<file path="config.mk">
export PLATFORM = ihp-sg13g2
export DESIGN_NAME = sc_collatz_ctrl
export DESIGN_NICKNAME = d
export VERILOG_FILES = /design/src/rtl/sc_collatz_ctrl_pkg.sv /design/src/rtl/sc_collatz_stepcnt.sv /design/src/rtl/sc_collatz_ctrl.sv
export SDC_FILE = /design/constraint.sdc
export NUM_CORES = 1
export LEC_CHECK = 0
export BUFFER_PORTS_ARGS = -buffer_cell sg13g2_buf_2
export CORE_AREA = 18 18 81 84
export DETAILED_ROUTE_END_ITERATION = 10
export DIE_AREA = 0 0 99 102
export HOLD_SLACK_MARGIN = 0.03
export PLACE_DENSITY_LB_ADDON = 0.1
export REMOVE_ABC_BUFFERS = 1
export SLEW_MARGIN = 15
export SYNTH_ARGS = -nofsm -noshare
export SYNTH_HDL_FRONTEND = slang
export SYNTH_SLANG_ARGS = --single-unit
export TNS_END_PERCENT = 5
</file>
<file path="constraint.sdc">
create_clock -name SC_COLLATZCTRL_CLOCK_50 -period 2.16 [get_ports SC_COLLATZCTRL_CLOCK_50]
set_clock_uncertainty 0.05 [all_clocks]
set_input_delay 0 -clock SC_COLLATZCTRL_CLOCK_50 [delete_from_list [all_inputs] [get_ports SC_COLLATZCTRL_CLOCK_50]]
set_output_delay 0 -clock SC_COLLATZCTRL_CLOCK_50 [all_outputs]
set_load 0.05 [all_outputs]
</file>
<file path="src/rtl/sc_collatz_ctrl_pkg.sv">
// Collatz controller shared definitions:
// datapath op codes, error codes and FSM states.
package sc_collatz_ctrl_pkg;

   localparam logic [1:0] OP_HOLD    = 2'b00;
   localparam logic [1:0] OP_LOAD    = 2'b01;
   localparam logic [1:0] OP_HALF    = 2'b10;
   localparam logic [1:0] OP_TRIPLE1 = 2'b11;

   localparam logic [1:0] ERR_OK    = 2'b00;
   localparam logic [1:0] ERR_ZERO  = 2'b01;
   localparam logic [1:0] ERR_OVF   = 2'b10;
   localparam logic [1:0] ERR_LIMIT = 2'b11;

   typedef enum logic [2:0] {
      ST_IDLE  = 3'd0,
      ST_LOAD  = 3'd1,
      ST_CHECK = 3'd2,
      ST_HALF  = 3'd3,
      ST_TRIP  = 3'd4,
      ST_DONE  = 3'd5
   } state_t;

endpackage

</file>
<file path="src/rtl/sc_collatz_stepcnt.sv">
// Iteration counter for the Collatz controller:
// sync clear, increment enable, at-limit flag.
module sc_collatz_stepcnt
   import sc_collatz_ctrl_pkg::*;
#(
   parameter int STEPWIDTH = 8,
   parameter int MAX_STEPS = 255
) (
   input  logic                 SC_COLLATZSTEPCNT_CLOCK_50,
   input  logic                 SC_COLLATZSTEPCNT_RESET_InLow,
   input  logic                 SC_COLLATZSTEPCNT_clear_In,
   input  logic                 SC_COLLATZSTEPCNT_inc_In,
   output logic [STEPWIDTH-1:0] SC_COLLATZSTEPCNT_count_OutBUS,
   output logic                 SC_COLLATZSTEPCNT_atLimit_Out
);

   localparam logic [STEPWIDTH-1:0] LIMIT = STEPWIDTH'(MAX_STEPS);

   logic [STEPWIDTH-1:0] countReg;

   // Clear wins over increment; the count saturates at the limit
   always_ff @(posedge SC_COLLATZSTEPCNT_CLOCK_50) begin
      if (!SC_COLLATZSTEPCNT_RESET_InLow) begin
         countReg <= '0;
      end else if (SC_COLLATZSTEPCNT_clear_In) begin
         countReg <= '0;
      end else if (SC_COLLATZSTEPCNT_inc_In && (countReg != LIMIT)) begin
         countReg <= countReg + STEPWIDTH'(1);
      end
   end

   assign SC_COLLATZSTEPCNT_count_OutBUS = countReg;
   assign SC_COLLATZSTEPCNT_atLimit_Out  = (countReg == LIMIT);

endmodule

</file>
<file path="src/rtl/sc_collatz_ctrl.sv">
// Collatz sequencing controller: issues one datapath
// op per step and reports done, error and step count.
module sc_collatz_ctrl
   import sc_collatz_ctrl_pkg::*;
#(
   parameter int STEPWIDTH = 8,
   parameter int MAX_STEPS = 255
) (
   input  logic                 SC_COLLATZCTRL_CLOCK_50,
   input  logic                 SC_COLLATZCTRL_RESET_InLow,
   input  logic                 SC_COLLATZCTRL_start_In,
   input  logic                 SC_COLLATZCTRL_abort_In,
   input  logic                 SC_COLLATZCTRL_zero_In,
   input  logic                 SC_COLLATZCTRL_one_In,
   input  logic                 SC_COLLATZCTRL_odd_In,
   input  logic                 SC_COLLATZCTRL_ovf_In,
   output logic [1:0]           SC_COLLATZCTRL_op_OutBUS,
   output logic                 SC_COLLATZCTRL_busy_Out,
   output logic                 SC_COLLATZCTRL_done_Out,
   output logic [1:0]           SC_COLLATZCTRL_err_OutBUS,
   output logic [STEPWIDTH-1:0] SC_COLLATZCTRL_steps_OutBUS
);

   state_t     state;
   logic [1:0] opReg;
   logic [1:0] errReg;
   logic       busyReg;
   logic       doneReg;
   logic       cntClear;
   logic       cntInc;
   logic       atLimit;
   logic       abortHit;

   assign abortHit = SC_COLLATZCTRL_abort_In && (state != ST_IDLE);
   assign cntClear = (state == ST_IDLE) && SC_COLLATZCTRL_start_In;
   assign cntInc   = ((state == ST_HALF) || (state == ST_TRIP))
                   && !SC_COLLATZCTRL_abort_In;

   sc_collatz_stepcnt #(
      .STEPWIDTH (STEPWIDTH),
      .MAX_STEPS (MAX_STEPS)
   ) u_stepcnt (
      .SC_COLLATZSTEPCNT_CLOCK_50     (SC_COLLATZCTRL_CLOCK_50),
      .SC_COLLATZSTEPCNT_RESET_InLow  (SC_COLLATZCTRL_RESET_InLow),
      .SC_COLLATZSTEPCNT_clear_In     (cntClear),
      .SC_COLLATZSTEPCNT_inc_In       (cntInc),
      .SC_COLLATZSTEPCNT_count_OutBUS (SC_COLLATZCTRL_steps_OutBUS),
      .SC_COLLATZSTEPCNT_atLimit_Out  (atLimit)
   );

   // Sequencing FSM; outputs are registered for the state being entered
   always_ff @(posedge SC_COLLATZCTRL_CLOCK_50) begin
      if (!SC_COLLATZCTRL_RESET_InLow) begin
         state   <= ST_IDLE;
         opReg   <= OP_HOLD;
         busyReg <= 1'b0;
         doneReg <= 1'b0;
         errReg  <= ERR_OK;
      end else if (abortHit) begin
         state   <= ST_IDLE;
         opReg   <= OP_HOLD;
         busyReg <= 1'b0;
         doneReg <= 1'b0;
         errReg  <= ERR_OK;
      end else begin
         doneReg <= 1'b0;
         opReg   <= OP_HOLD;
         unique case (state)
            ST_IDLE: begin
               if (SC_COLLATZCTRL_start_In) begin
                  state   <= ST_LOAD;
                  opReg   <= OP_LOAD;
                  busyReg <= 1'b1;
                  errReg  <= ERR_OK;
               end
            end
            ST_LOAD: begin
               state <= ST_CHECK;
            end
            ST_CHECK: begin
               if (SC_COLLATZCTRL_ovf_In) begin
                  state   <= ST_DONE;
                  doneReg <= 1'b1;
                  errReg  <= ERR_OVF;
               end else if (SC_COLLATZCTRL_zero_In) begin
                  state   <= ST_DONE;
                  doneReg <= 1'b1;
                  errReg  <= ERR_ZERO;
               end else if (SC_COLLATZCTRL_one_In) begin
                  state   <= ST_DONE;
                  doneReg <= 1'b1;
                  errReg  <= ERR_OK;
               end else if (atLimit) begin
                  state   <= ST_DONE;
                  doneReg <= 1'b1;
                  errReg  <= ERR_LIMIT;
               end else if (SC_COLLATZCTRL_odd_In) begin
                  state <= ST_TRIP;
                  opReg <= OP_TRIPLE1;
               end else begin
                  state <= ST_HALF;
                  opReg <= OP_HALF;
               end
            end
            ST_HALF, ST_TRIP: begin
               state <= ST_CHECK;
            end
            ST_DONE: begin
               state   <= ST_IDLE;
               busyReg <= 1'b0;
            end
            default: begin
               state   <= ST_IDLE;
               busyReg <= 1'b0;
            end
         endcase
      end
   end

   assign SC_COLLATZCTRL_op_OutBUS  = opReg;
   assign SC_COLLATZCTRL_busy_Out   = busyReg;
   assign SC_COLLATZCTRL_done_Out   = doneReg;
   assign SC_COLLATZCTRL_err_OutBUS = errReg;

endmodule

</file>
## Word level (Yosys, flattened, before mapping)

Index checks and enable logic that the tools add are counted.

- Word-level logic and storage cells: 60
- Register bits: 17

- Reductions and logical operators: 16
- Equality and inequality tests: 8
- Muxes and demuxes: 26
- Bitwise logic cells: 3
- Add/sub/neg operators: 1

Operators by type and width:

| kind | count |
|---|---|
| 2-bit two-way mux | 9 |
| 3-bit two-way mux | 6 |
| 3-bit one-hot mux with 3 select lines | 1 |
| 8-bit by 1-bit adder with 8-bit output, second input constant | 1 |
| 8-bit equality test, second input constant | 1 |
| 8-bit != test, second input constant | 1 |
| 2-bit one-hot mux with 2 select lines | 2 |
| 1-bit two-way mux | 7 |
| 3-bit by 2-bit equality test with 1-bit output, second input constant | 2 |
| 3-bit OR reduction | 2 |
| 5-bit != test, second input constant | 1 |
| 1-bit logical AND | 4 |
| 2-bit OR reduction | 2 |
| 4-bit OR reduction | 1 |
| 3-bit by 1-bit equality test with 1-bit output, second input constant | 1 |
| 3-bit equality test, second input constant | 1 |
| 3-bit logical NOT | 1 |
| 1-bit NOT | 3 |
| 3-bit AND reduction | 1 |
| 3-bit nonzero test | 1 |
| 2-bit != test, second input constant | 1 |
| 1-bit one-hot mux with 2 select lines | 1 |
| 2-bit AND reduction | 1 |
| 2-bit nonzero test | 1 |
| 2 further kinds | 2 |

## Logic depth before layout (Yosys ltp)

Gate-level depths: netlist of run 1.

- Depth in word-level cells: 6
- Depth in mapped cells: 5
- Depth with buffers taken out: 5

## By module

A second synthesis of run 1 with hierarchy kept.

- Cell total of the unflattened synthesis: 101
- Area total of the unflattened synthesis: 1625.7 um^2

Modules (own cells, without submodules):

| module | cells an instance | area an instance (um^2) | sequential area each (um^2) | times used |
|---|---|---|---|---|
| sc_collatz_ctrl | 55 | 860.0 | 440.9 | 1 |
| sc_collatz_stepcnt | 46 | 765.7 | 391.9 | 1 |

## Worst setup path before layout of run 1

No wires, ideal clock.

- Path kind: reg-to-reg
- Start: reg u_stepcnt.countReg[0], in the netlist u_stepcnt.SC_COLLATZSTEPCNT_count_OutBUS[0]
- End: reg u_stepcnt.countReg[4], in the netlist u_stepcnt.SC_COLLATZSTEPCNT_count_OutBUS[4]
- Period minus slack after synthesis: 1241 ps
- Data required time: 1986 ps
- Cell stages (with the launch flop): 6
- Buffers on the path: 0
- Setup time: 124 ps
- Path slack: 919 ps
- Arrival time: 1067 ps
- Cell sequence: dfrbpq_1 -> nand3_1 -> nor3_2 -> nor4_1 -> xnor2_1 -> nor2_1

- Word-level cells in the longest chain between the ends: 2
- Elaborated cells on any way between the ends: 3
- Those cells by class: 1 x add/sub; 1 x eq/ne; 1 x reduce/logical

RTL lines:

| what | RTL line | text |
|---|---|---|
| start, declared | sc_collatz_stepcnt.sv:19 | `logic [STEPWIDTH-1:0] countReg;` |
| start signal, assigned | sc_collatz_stepcnt.sv:28 | `countReg <= countReg + STEPWIDTH'(1);` |
| parallel branches: the longest is 2 deep, another holds 8-bit by 1-bit adder with 8-bit output | -- |  |

Several ways; the timed one is not identified.
A chain may end at the register's enable or synchronous reset.

## Worst setup path after layout of run 1

- Start: reg state[0]
- End: reg opReg[1], in the netlist SC_COLLATZCTRL_op_OutBUS[1]

- Word-level cells in the longest chain between the ends: 3
- Elaborated cells on any way between the ends: 6
- Those cells by class: 1 x eq/ne; 1 x mux; 4 x reduce/logical

RTL lines:

| what | RTL line | text |
|---|---|---|
| start, declared | sc_collatz_ctrl.sv:24 | `state_t state;` |
| start signal, assigned | sc_collatz_ctrl.sv:54 | `state <= ST_IDLE;` |
| start signal, assigned | sc_collatz_ctrl.sv:60 | `state <= ST_IDLE;` |
| start signal, assigned | sc_collatz_ctrl.sv:71 | `state <= ST_LOAD;` |
| parallel branches: the longest is 3 deep, another holds 3-bit by 2-bit equality test with 1-bit output | -- |  |
| end signal, assigned | sc_collatz_ctrl.sv:55 | `opReg <= OP_HOLD;` |
| end signal, assigned | sc_collatz_ctrl.sv:61 | `opReg <= OP_HOLD;` |
| end signal, assigned | sc_collatz_ctrl.sv:67 | `opReg <= OP_HOLD;` |
| end, declared | sc_collatz_ctrl.sv:25 | `logic [1:0] opReg;` |

Several ways; the timed one is not identified.

==> results of run 1 <==
==> layout make-up <==
type                    instances  area [µm²]
repair buffers                 29       312.1
clock inverters                 3       16.33
inverters                       7       38.10
fillers                       242        1907
clock buffers                   5       45.36
multi-input cells              76       734.8
flip-flops and latches         17       832.8
tie cells                      17       123.4
==> worst paths after layout <==
path | slack, ns | endpoint
setup / recovery | 0.77 | SC_COLLATZCTRL_op_OutBUS[1]
hold / removal | 0.08 | SC_COLLATZCTRL_busy_Out
setup reg to reg | 0.77 | SC_COLLATZCTRL_op_OutBUS[1]
hold reg to reg | 0.26 | SC_COLLATZCTRL_err_OutBUS[1]
==> worst reg2reg max path: stages, from the launching register on <==
cell and delay, ns:
dfrbpq_1 0.23, nor2_2 0.11, nand4_1 0.24, nor4_1 0.21
dlygate4sd3_1 0.43
==> power groups by stage <==
| stage | combinational [mW] | sequential (mW) | clock, mW |
|---|---|---|---|
| global placement | 0.0428 | 0.442 | 0 |
| finish | 0.0492 | 0.435 | 0.122 |
| floorplan | 0.0218 | 0.448 | 0 |
| CTS | 0.0481 | 0.434 | 0.128 |
| global route | 0.0544 | 0.434 | 0.148 |
| detailed placement | 0.0428 | 0.442 | 0 |
==> what timing repair did <==
action                                 in CTS  in global routing
hold buffers                                6                  1
setup buffers                               0                  0
endpoints found under the hold margin       8                  1
resized for setup                           0                  0
==> layout by cell type, fill, tap and decap left out, types with 3 or more instances in the layout <==
master | synthesis | final
buf_2 | 0 | 26
nor4_1 | 4 | 4
nor2_1 | 13 | 13
dfrbpq_1 | 17 | 17
tiehi | 1 | 17
a21oi_1 | 5 | 5
nor2b_1 | 7 | 7
o21ai_1 | 6 | 6
xnor2_1 | 6 | 6
nand3_1 | 3 | 3
and2_1 | 3 | 3
dlygate4sd3_1 | 0 | 7
inv_1 | 7 | 10
nor3_1 | 6 | 6
nand2_1 | 8 | 8
==> through the flow <==
| step | utilization [%] | area [µm²] | worst slack [ns] | total power [mW] |
|---|---|---|---|---|
| 2_1_floorplan | - | 1729 | 0.9185 | 0.4699 |
| 3_3_place_gp | 48.05 | 1927 | 0.9771 | 0.4843 |
| 3_5_place_dp | 48.05 | 1927 | 0.9328 | 0.4845 |
| 4_1_cts | 52.04 | 2087 | 0.7796 | 0.6106 |
| 5_1_grt | 52.44 | 2103 | 0.6772 | 0.6359 |
| 6_report | 52.44 | 2103 | 0.7691 | 0.6061 |
==> flip-flops by register name, summed over array words and instances, names as in the netlist <==
| signal | flops |
|---|---|
| u_stepcnt.SC_COLLATZSTEPCNT_count_OutBUS | 8 |
| state | 3 |
| SC_COLLATZCTRL_err_OutBUS | 2 |
| SC_COLLATZCTRL_op_OutBUS | 2 |
| SC_COLLATZCTRL_busy_Out | 1 |
| SC_COLLATZCTRL_done_Out | 1 |
==> logic make-up (layout without fill, tap and decap cells) <==
family                    after synthesis  in the layout  share of synthesized area (%)
and+or+nand+nor                        55             55                          30.94
DFF                                    17             17                          51.63
AOI/OAI and AO/OA                      15             15                          9.220
buffers and inverters                   7             44                          2.362
xor gates and xnor gates                6              6                          5.400
other                                   1             17                         0.4500
==> routing by layer <==
| layer | vias to the layer above | track usage, % | part of all wire, % |
|---|---|---|---|
| Metal1 | 444 | - | - |
| Metal2 | 322 | 11.14 | 55 |
| Metal3 | 21 | 6.689 | 43 |
| Metal4 | 0 | 0 | 2.7 |
| Metal5 | - | 0 | 0 |
==> run_results.csv, run 1 <==
group,metric,value,unit
route,drc,0,
critical_path,rr_worst_depth,4,
route,metal2_length,1.536,mm
clocking,cts_buffer_depth,2,
floorplanning,fp.dieW,99,µm
yosys,syn-instance-count,101,
yosys,yosys.area.top_type,"dfrbpq_1",
critical_path,cpPeakStageDelay,0.43,ns
critical_path,cp-end-kind,"flip-flop",
critical_path,startpoint_type,"flip-flop",
grt,grt_pass1_vias,774,
critical_path,timing.rr.start,"state[0]",
clocking,clk_pin_slew_worst_paths,0.06,ns
power_and_ir_drop,combinationalPowerShare,8.1,%
critical_path,critPathArrivalTime,1.41,ns
floorplanning,core,4010,µm²
power_and_ir_drop,pwr-share-clk,20.1,%
route,ant_nets,0,
route,wl,2.811,mm
timing,min_period_over_period,64.39,%
floorplanning,pin_count,22,
clocking,cts_made_buffers,5,
grt,grt_antenna_before_repair,0,
yosys,ys_ff_latch,17,
power_and_ir_drop,p_int,0.5015,mW
placement,placedCellCount,139,
critical_path,worst_path_max_delay_cell,"dlygate4sd3_1",
floorplanning,num_rows,17,
clocking,cts_tree,"built",
route,metal4_length,76,µm
route,wire_per_inst,18.25,µm
clocking,numClockSinks,17,
route,route.metal3.wl,1.198,mm
layout,stdcell_count,154,
placement,dpl.hpwl,2.225,mm
yosys,synth.area.top_cells,"dfrbpq_1 52%, nor2_1 5.8%, xnor2_1 5.4%",
critical_path,critPathMaxFanout,4,
run,drv_cap,0,
power_and_ir_drop,vdd_drop_max,1.892,mV
timing,setup_viol,0,
yosys,ys_seq_area_share,51.63,%
status,status,"finished clean",
timing,finalMaxSlewViolations,0,
layout,nets,161,
layout,syn_to_final_growth,30.37,%
grt,track_usage,4.349,%
power_and_ir_drop,sw_frac_of_total,17.24,%
route,vias,787,
timing,worst_slew_pin_slew,0.2732,ns
power_and_ir_drop,powerDensity,288.2,nW/µm²
critical_path,required,2.18,ns
route,firstDrtPassIters,4,
route,drt_iter0_drc,54,
clocking,root_buffer,"buf_2",
floorplanning,taps,0,
yosys,synth.top_cell.area_share,51.63,%
power_and_ir_drop,p_leak,126.1,nW
yosys,syn_area_per_cell,15.97,µm²
timing,slew_headroom,89.10,%
critical_path,cp_top_family,"simple AND/OR/NAND/NOR gates",
timing,clock.fmax,719.0,MHz
power_and_ir_drop,p_seq_share,71.7,%
timing,hold_ws,0.07655,ns
clocking,cts_max_level,2,
critical_path,crit_buf_inv,1,
floorplanning,initial_utilization,40.23,%
grt,grt_start_max_net_pins,9,
power_and_ir_drop,p_switching,0.1045,mW
floorplanning,die_h,102,µm
route,vias_per_cell,5.110,
critical_path,startpoint,"state[0]",
grt,gr-total-overflow,0,
yosys,synthFlopType,"dfrbpq_1",
placement,gp_congestion,0.4757,
layout,drive_gt1_share,18.83,%
worst_hold_path,hold_path_startpoint,"SC_COLLATZCTRL_start_In",
grt,grt_first_pass_wirelength,4.564,mm
critical_path,path_cells,"nor2_2, nand4_1, nor4_1, dlygate4sd3_1",
timing,rsz0062_at_grt,"no",
timing,min_period,1.391,ns
clocking,clkLatencyLatePin,0.19,ns
floorplanning,fp.dieArea,10100,µm²
worst_hold_path,min_path_type,"in2reg",
placement,numPortBuffers,21,
yosys,synth_common_cells,"17 x dfrbpq_1, 13 x nor2_1, 8 x nand2_1, 7 x inv_1, 7 x nor2b_1",
yosys,yosysWarningCount,1,
yosys,ys_types,23,
critical_path,cp_num_cells,4,
yosys,synth.most_common_cell,"dfrbpq_1",
yosys,syn_area,1613,µm²
layout,num_antenna_cells,0,
timing,fin_tns_setup,0,ns
worst_hold_path,hold_depth,4,
timing,finalHoldViolCount,0,
critical_path,critPathKind,"reg2reg",
timing,drv_fanout,0,
Power figures use the tool's default switching activity.
==> run 2, diff against run 1 <==
==> constraint.sdc (replaced) <==
create_clock -name SC_COLLATZCTRL_CLOCK_50 -period 1.4 [get_ports SC_COLLATZCTRL_CLOCK_50]
set_clock_uncertainty 0.05 [all_clocks]
set_input_delay 0 -clock SC_COLLATZCTRL_CLOCK_50 [delete_from_list [all_inputs] [get_ports SC_COLLATZCTRL_CLOCK_50]]
set_output_delay 0 -clock SC_COLLATZCTRL_CLOCK_50 [all_outputs]
set_load 0.05 [all_outputs]
==> run_results.csv, run 2 (synthesis gave the netlist of run 1 again) <==
group,metric,value,unit
floorplanning,taps,0,
run,drv_cap,0,
route,ant_nets,0,
placement,placed_area,1941,µm²
critical_path,worst_path_max_delay_cell,"dlygate4sd3_1",
floorplanning,die_h,102,µm
layout,nets,163,
timing,min_period,1.323,ns
floorplanning,pin_count,22,
worst_hold_path,hold_path_startpoint,"SC_COLLATZCTRL_start_In",
layout,nFillCells,251,
critical_path,critPathMaxFanout,5,
critical_path,cp-end-kind,"flip-flop",
route,drt_iter0_drc,77,
grt,grt_start_max_net_pins,9,
clocking,cts_made_buffers,5,
power_and_ir_drop,p_leak,123.3,nW
route,drc,0,
route,wl,2.955,mm
critical_path,cpPeakStageDelay,0.37,ns
grt,grt_first_pass_wirelength,4.953,mm
layout,layout_common_cells,"26 x buf_2, 17 x dfrbpq_1, 17 x tiehi",
layout,syn_to_final_growth,31.61,%
critical_path,timing.rr.start,"u_stepcnt.SC_COLLATZSTEPCNT_count_OutBUS[4]",
route,metal4_length,116,µm
critical_path,required,1.43,ns
floorplanning,initial_utilization,40.23,%
clocking,cts_max_level,2,
grt,gr-total-overflow,0,
layout,stdcell_area,2123,µm²
route,metal2_length,1.660,mm
grt,grt_antenna_before_repair,0,
route,vias,824,
timing,fin_tns_setup,0,ns
timing,finalHoldViolCount,0,
layout,num_antenna_cells,0,
grt,track_usage,4.610,%
layout,final_common_cell,"buf_2",
route,wire_per_inst,18.94,µm
layout,largest_register_ffs,8,
timing,drv_fanout,0,
route,vias_per_cell,5.282,
critical_path,cp_top_family,"buffers and inverters",
clocking,root_buffer,"buf_2",
timing,setup_viol,0,
floorplanning,core,4010,µm²
critical_path,startpoint_type,"input port",
placement,gp_congestion,0.4856,
timing,rsz0062_at_grt,"no",
critical_path,path_cells,"dlygate4sd3_1, buf_2, or3_1, a21oi_2, nor2b_1, nand2_1, a21oi_1, dlygate4sd3_1",
placement,numPortBuffers,21,
timing,worst_slew_pin_slew,0.2651,ns
clocking,clkLatencyLatePin,0.19,ns
floorplanning,fp.dieW,99,µm
timing,clock.fmax,755.9,MHz
clocking,clk_pin_slew_worst_paths,0.06,ns
critical_path,critPathArrivalTime,1.35,ns
critical_path,critPathKind,"in2reg",
critical_path,startpoint,"SC_COLLATZCTRL_ovf_In",
floorplanning,num_rows,17,
clocking,numClockSinks,17,
timing,finalMaxSlewViolations,0,
critical_path,cp_num_cells,8,
timing,slew_headroom,89.43,%
grt,grt_pass1_vias,846,
route,firstDrtPassIters,4,
worst_hold_path,hold_depth,4,
floorplanning,fp.dieArea,10100,µm²
critical_path,crit_buf_inv,3,
route,route.metal3.wl,1.177,mm
power_and_ir_drop,vdd_drop_max,2.053,mV
timing,min_period_over_period,94.49,%
clocking,cts_buffer_depth,2,
status,status,"finished clean",
clocking,cts_tree,"built",
critical_path,rr_worst_depth,6,
power_and_ir_drop,powerDensity,443.8,nW/µm²
layout,drive_gt1_share,19.23,%
critical_path,crit_top_cell,"dlygate4sd3_1",
placement,dpl.hpwl,2.276,mm
worst_hold_path,min_path_type,"in2reg",
[run 2: per-layer routing]
metal	GRT usage [%]	part of all wire [%]
Metal4	0	3.9
Metal2	12.46	56
Metal3	6.577	40
Metal5	0	0
[run 2: power breakdown]
part | switching, mW | internal, mW
Combinational | 0.0463 | 0.0331
Clock | 0.115 | 0.0774
Sequential | 0.00525 | 0.665
[run 2: timing repair]
| action | CTS | global route |
|---|---|---|
| hold endpoints to repair | 8 | 0 |
| resized for setup | 0 | 1 |
| setup endpoints to repair | 0 | 1 |
| setup buffers | 0 | 0 |
| hold buffers | 7 | 0 |
[run 2: cell type report]
| cell class | count | area, µm² | area share [%] |
|---|---|---|---|
| clock buffer | 5 | 45.36 | 2.137 |
| sequential | 17 | 832.8 | 39.23 |
| timing repair buffer | 31 | 326.6 | 15.38 |
| inverter | 7 | 38.10 | 1.795 |
| tie | 17 | 123.4 | 5.812 |
| clock inverter | 3 | 16.33 | 0.7692 |
| multi-input combinational | 76 | 740.3 | 34.87 |
[run 2: tightest hold or removal path, stage by stage]
cell and delay [ns]:
buf_2 0.06, nor2b_1 0.08, o21ai_1 0.09, a21oi_1 0.06
[run 2: path summary, 6_finish.rpt]
path                                        to  slack (ns)
hold / removal         SC_COLLATZCTRL_busy_Out        0.07
setup / recovery                      state[1]        0.08
hold reg to reg   SC_COLLATZCTRL_err_OutBUS[1]        0.26
setup reg to reg                      state[1]        0.13
[run 2: through the flow]
step	util [%]	power (mW)	hold WS (ns)	instances	setup slack, ns
finish	52.94	0.9421	0.07176	156	0.07708
global route	52.94	0.9850	0.05420	156	0.01586
CTS	52.81	0.9480	0.06660	156	0.02589
detailed placement	48.42	0.7484	0.1435	141	0.2354
global placement	48.42	0.7485	0.1433	141	0.2818
floorplan	-	0.7250	0.02027	117	0.1585
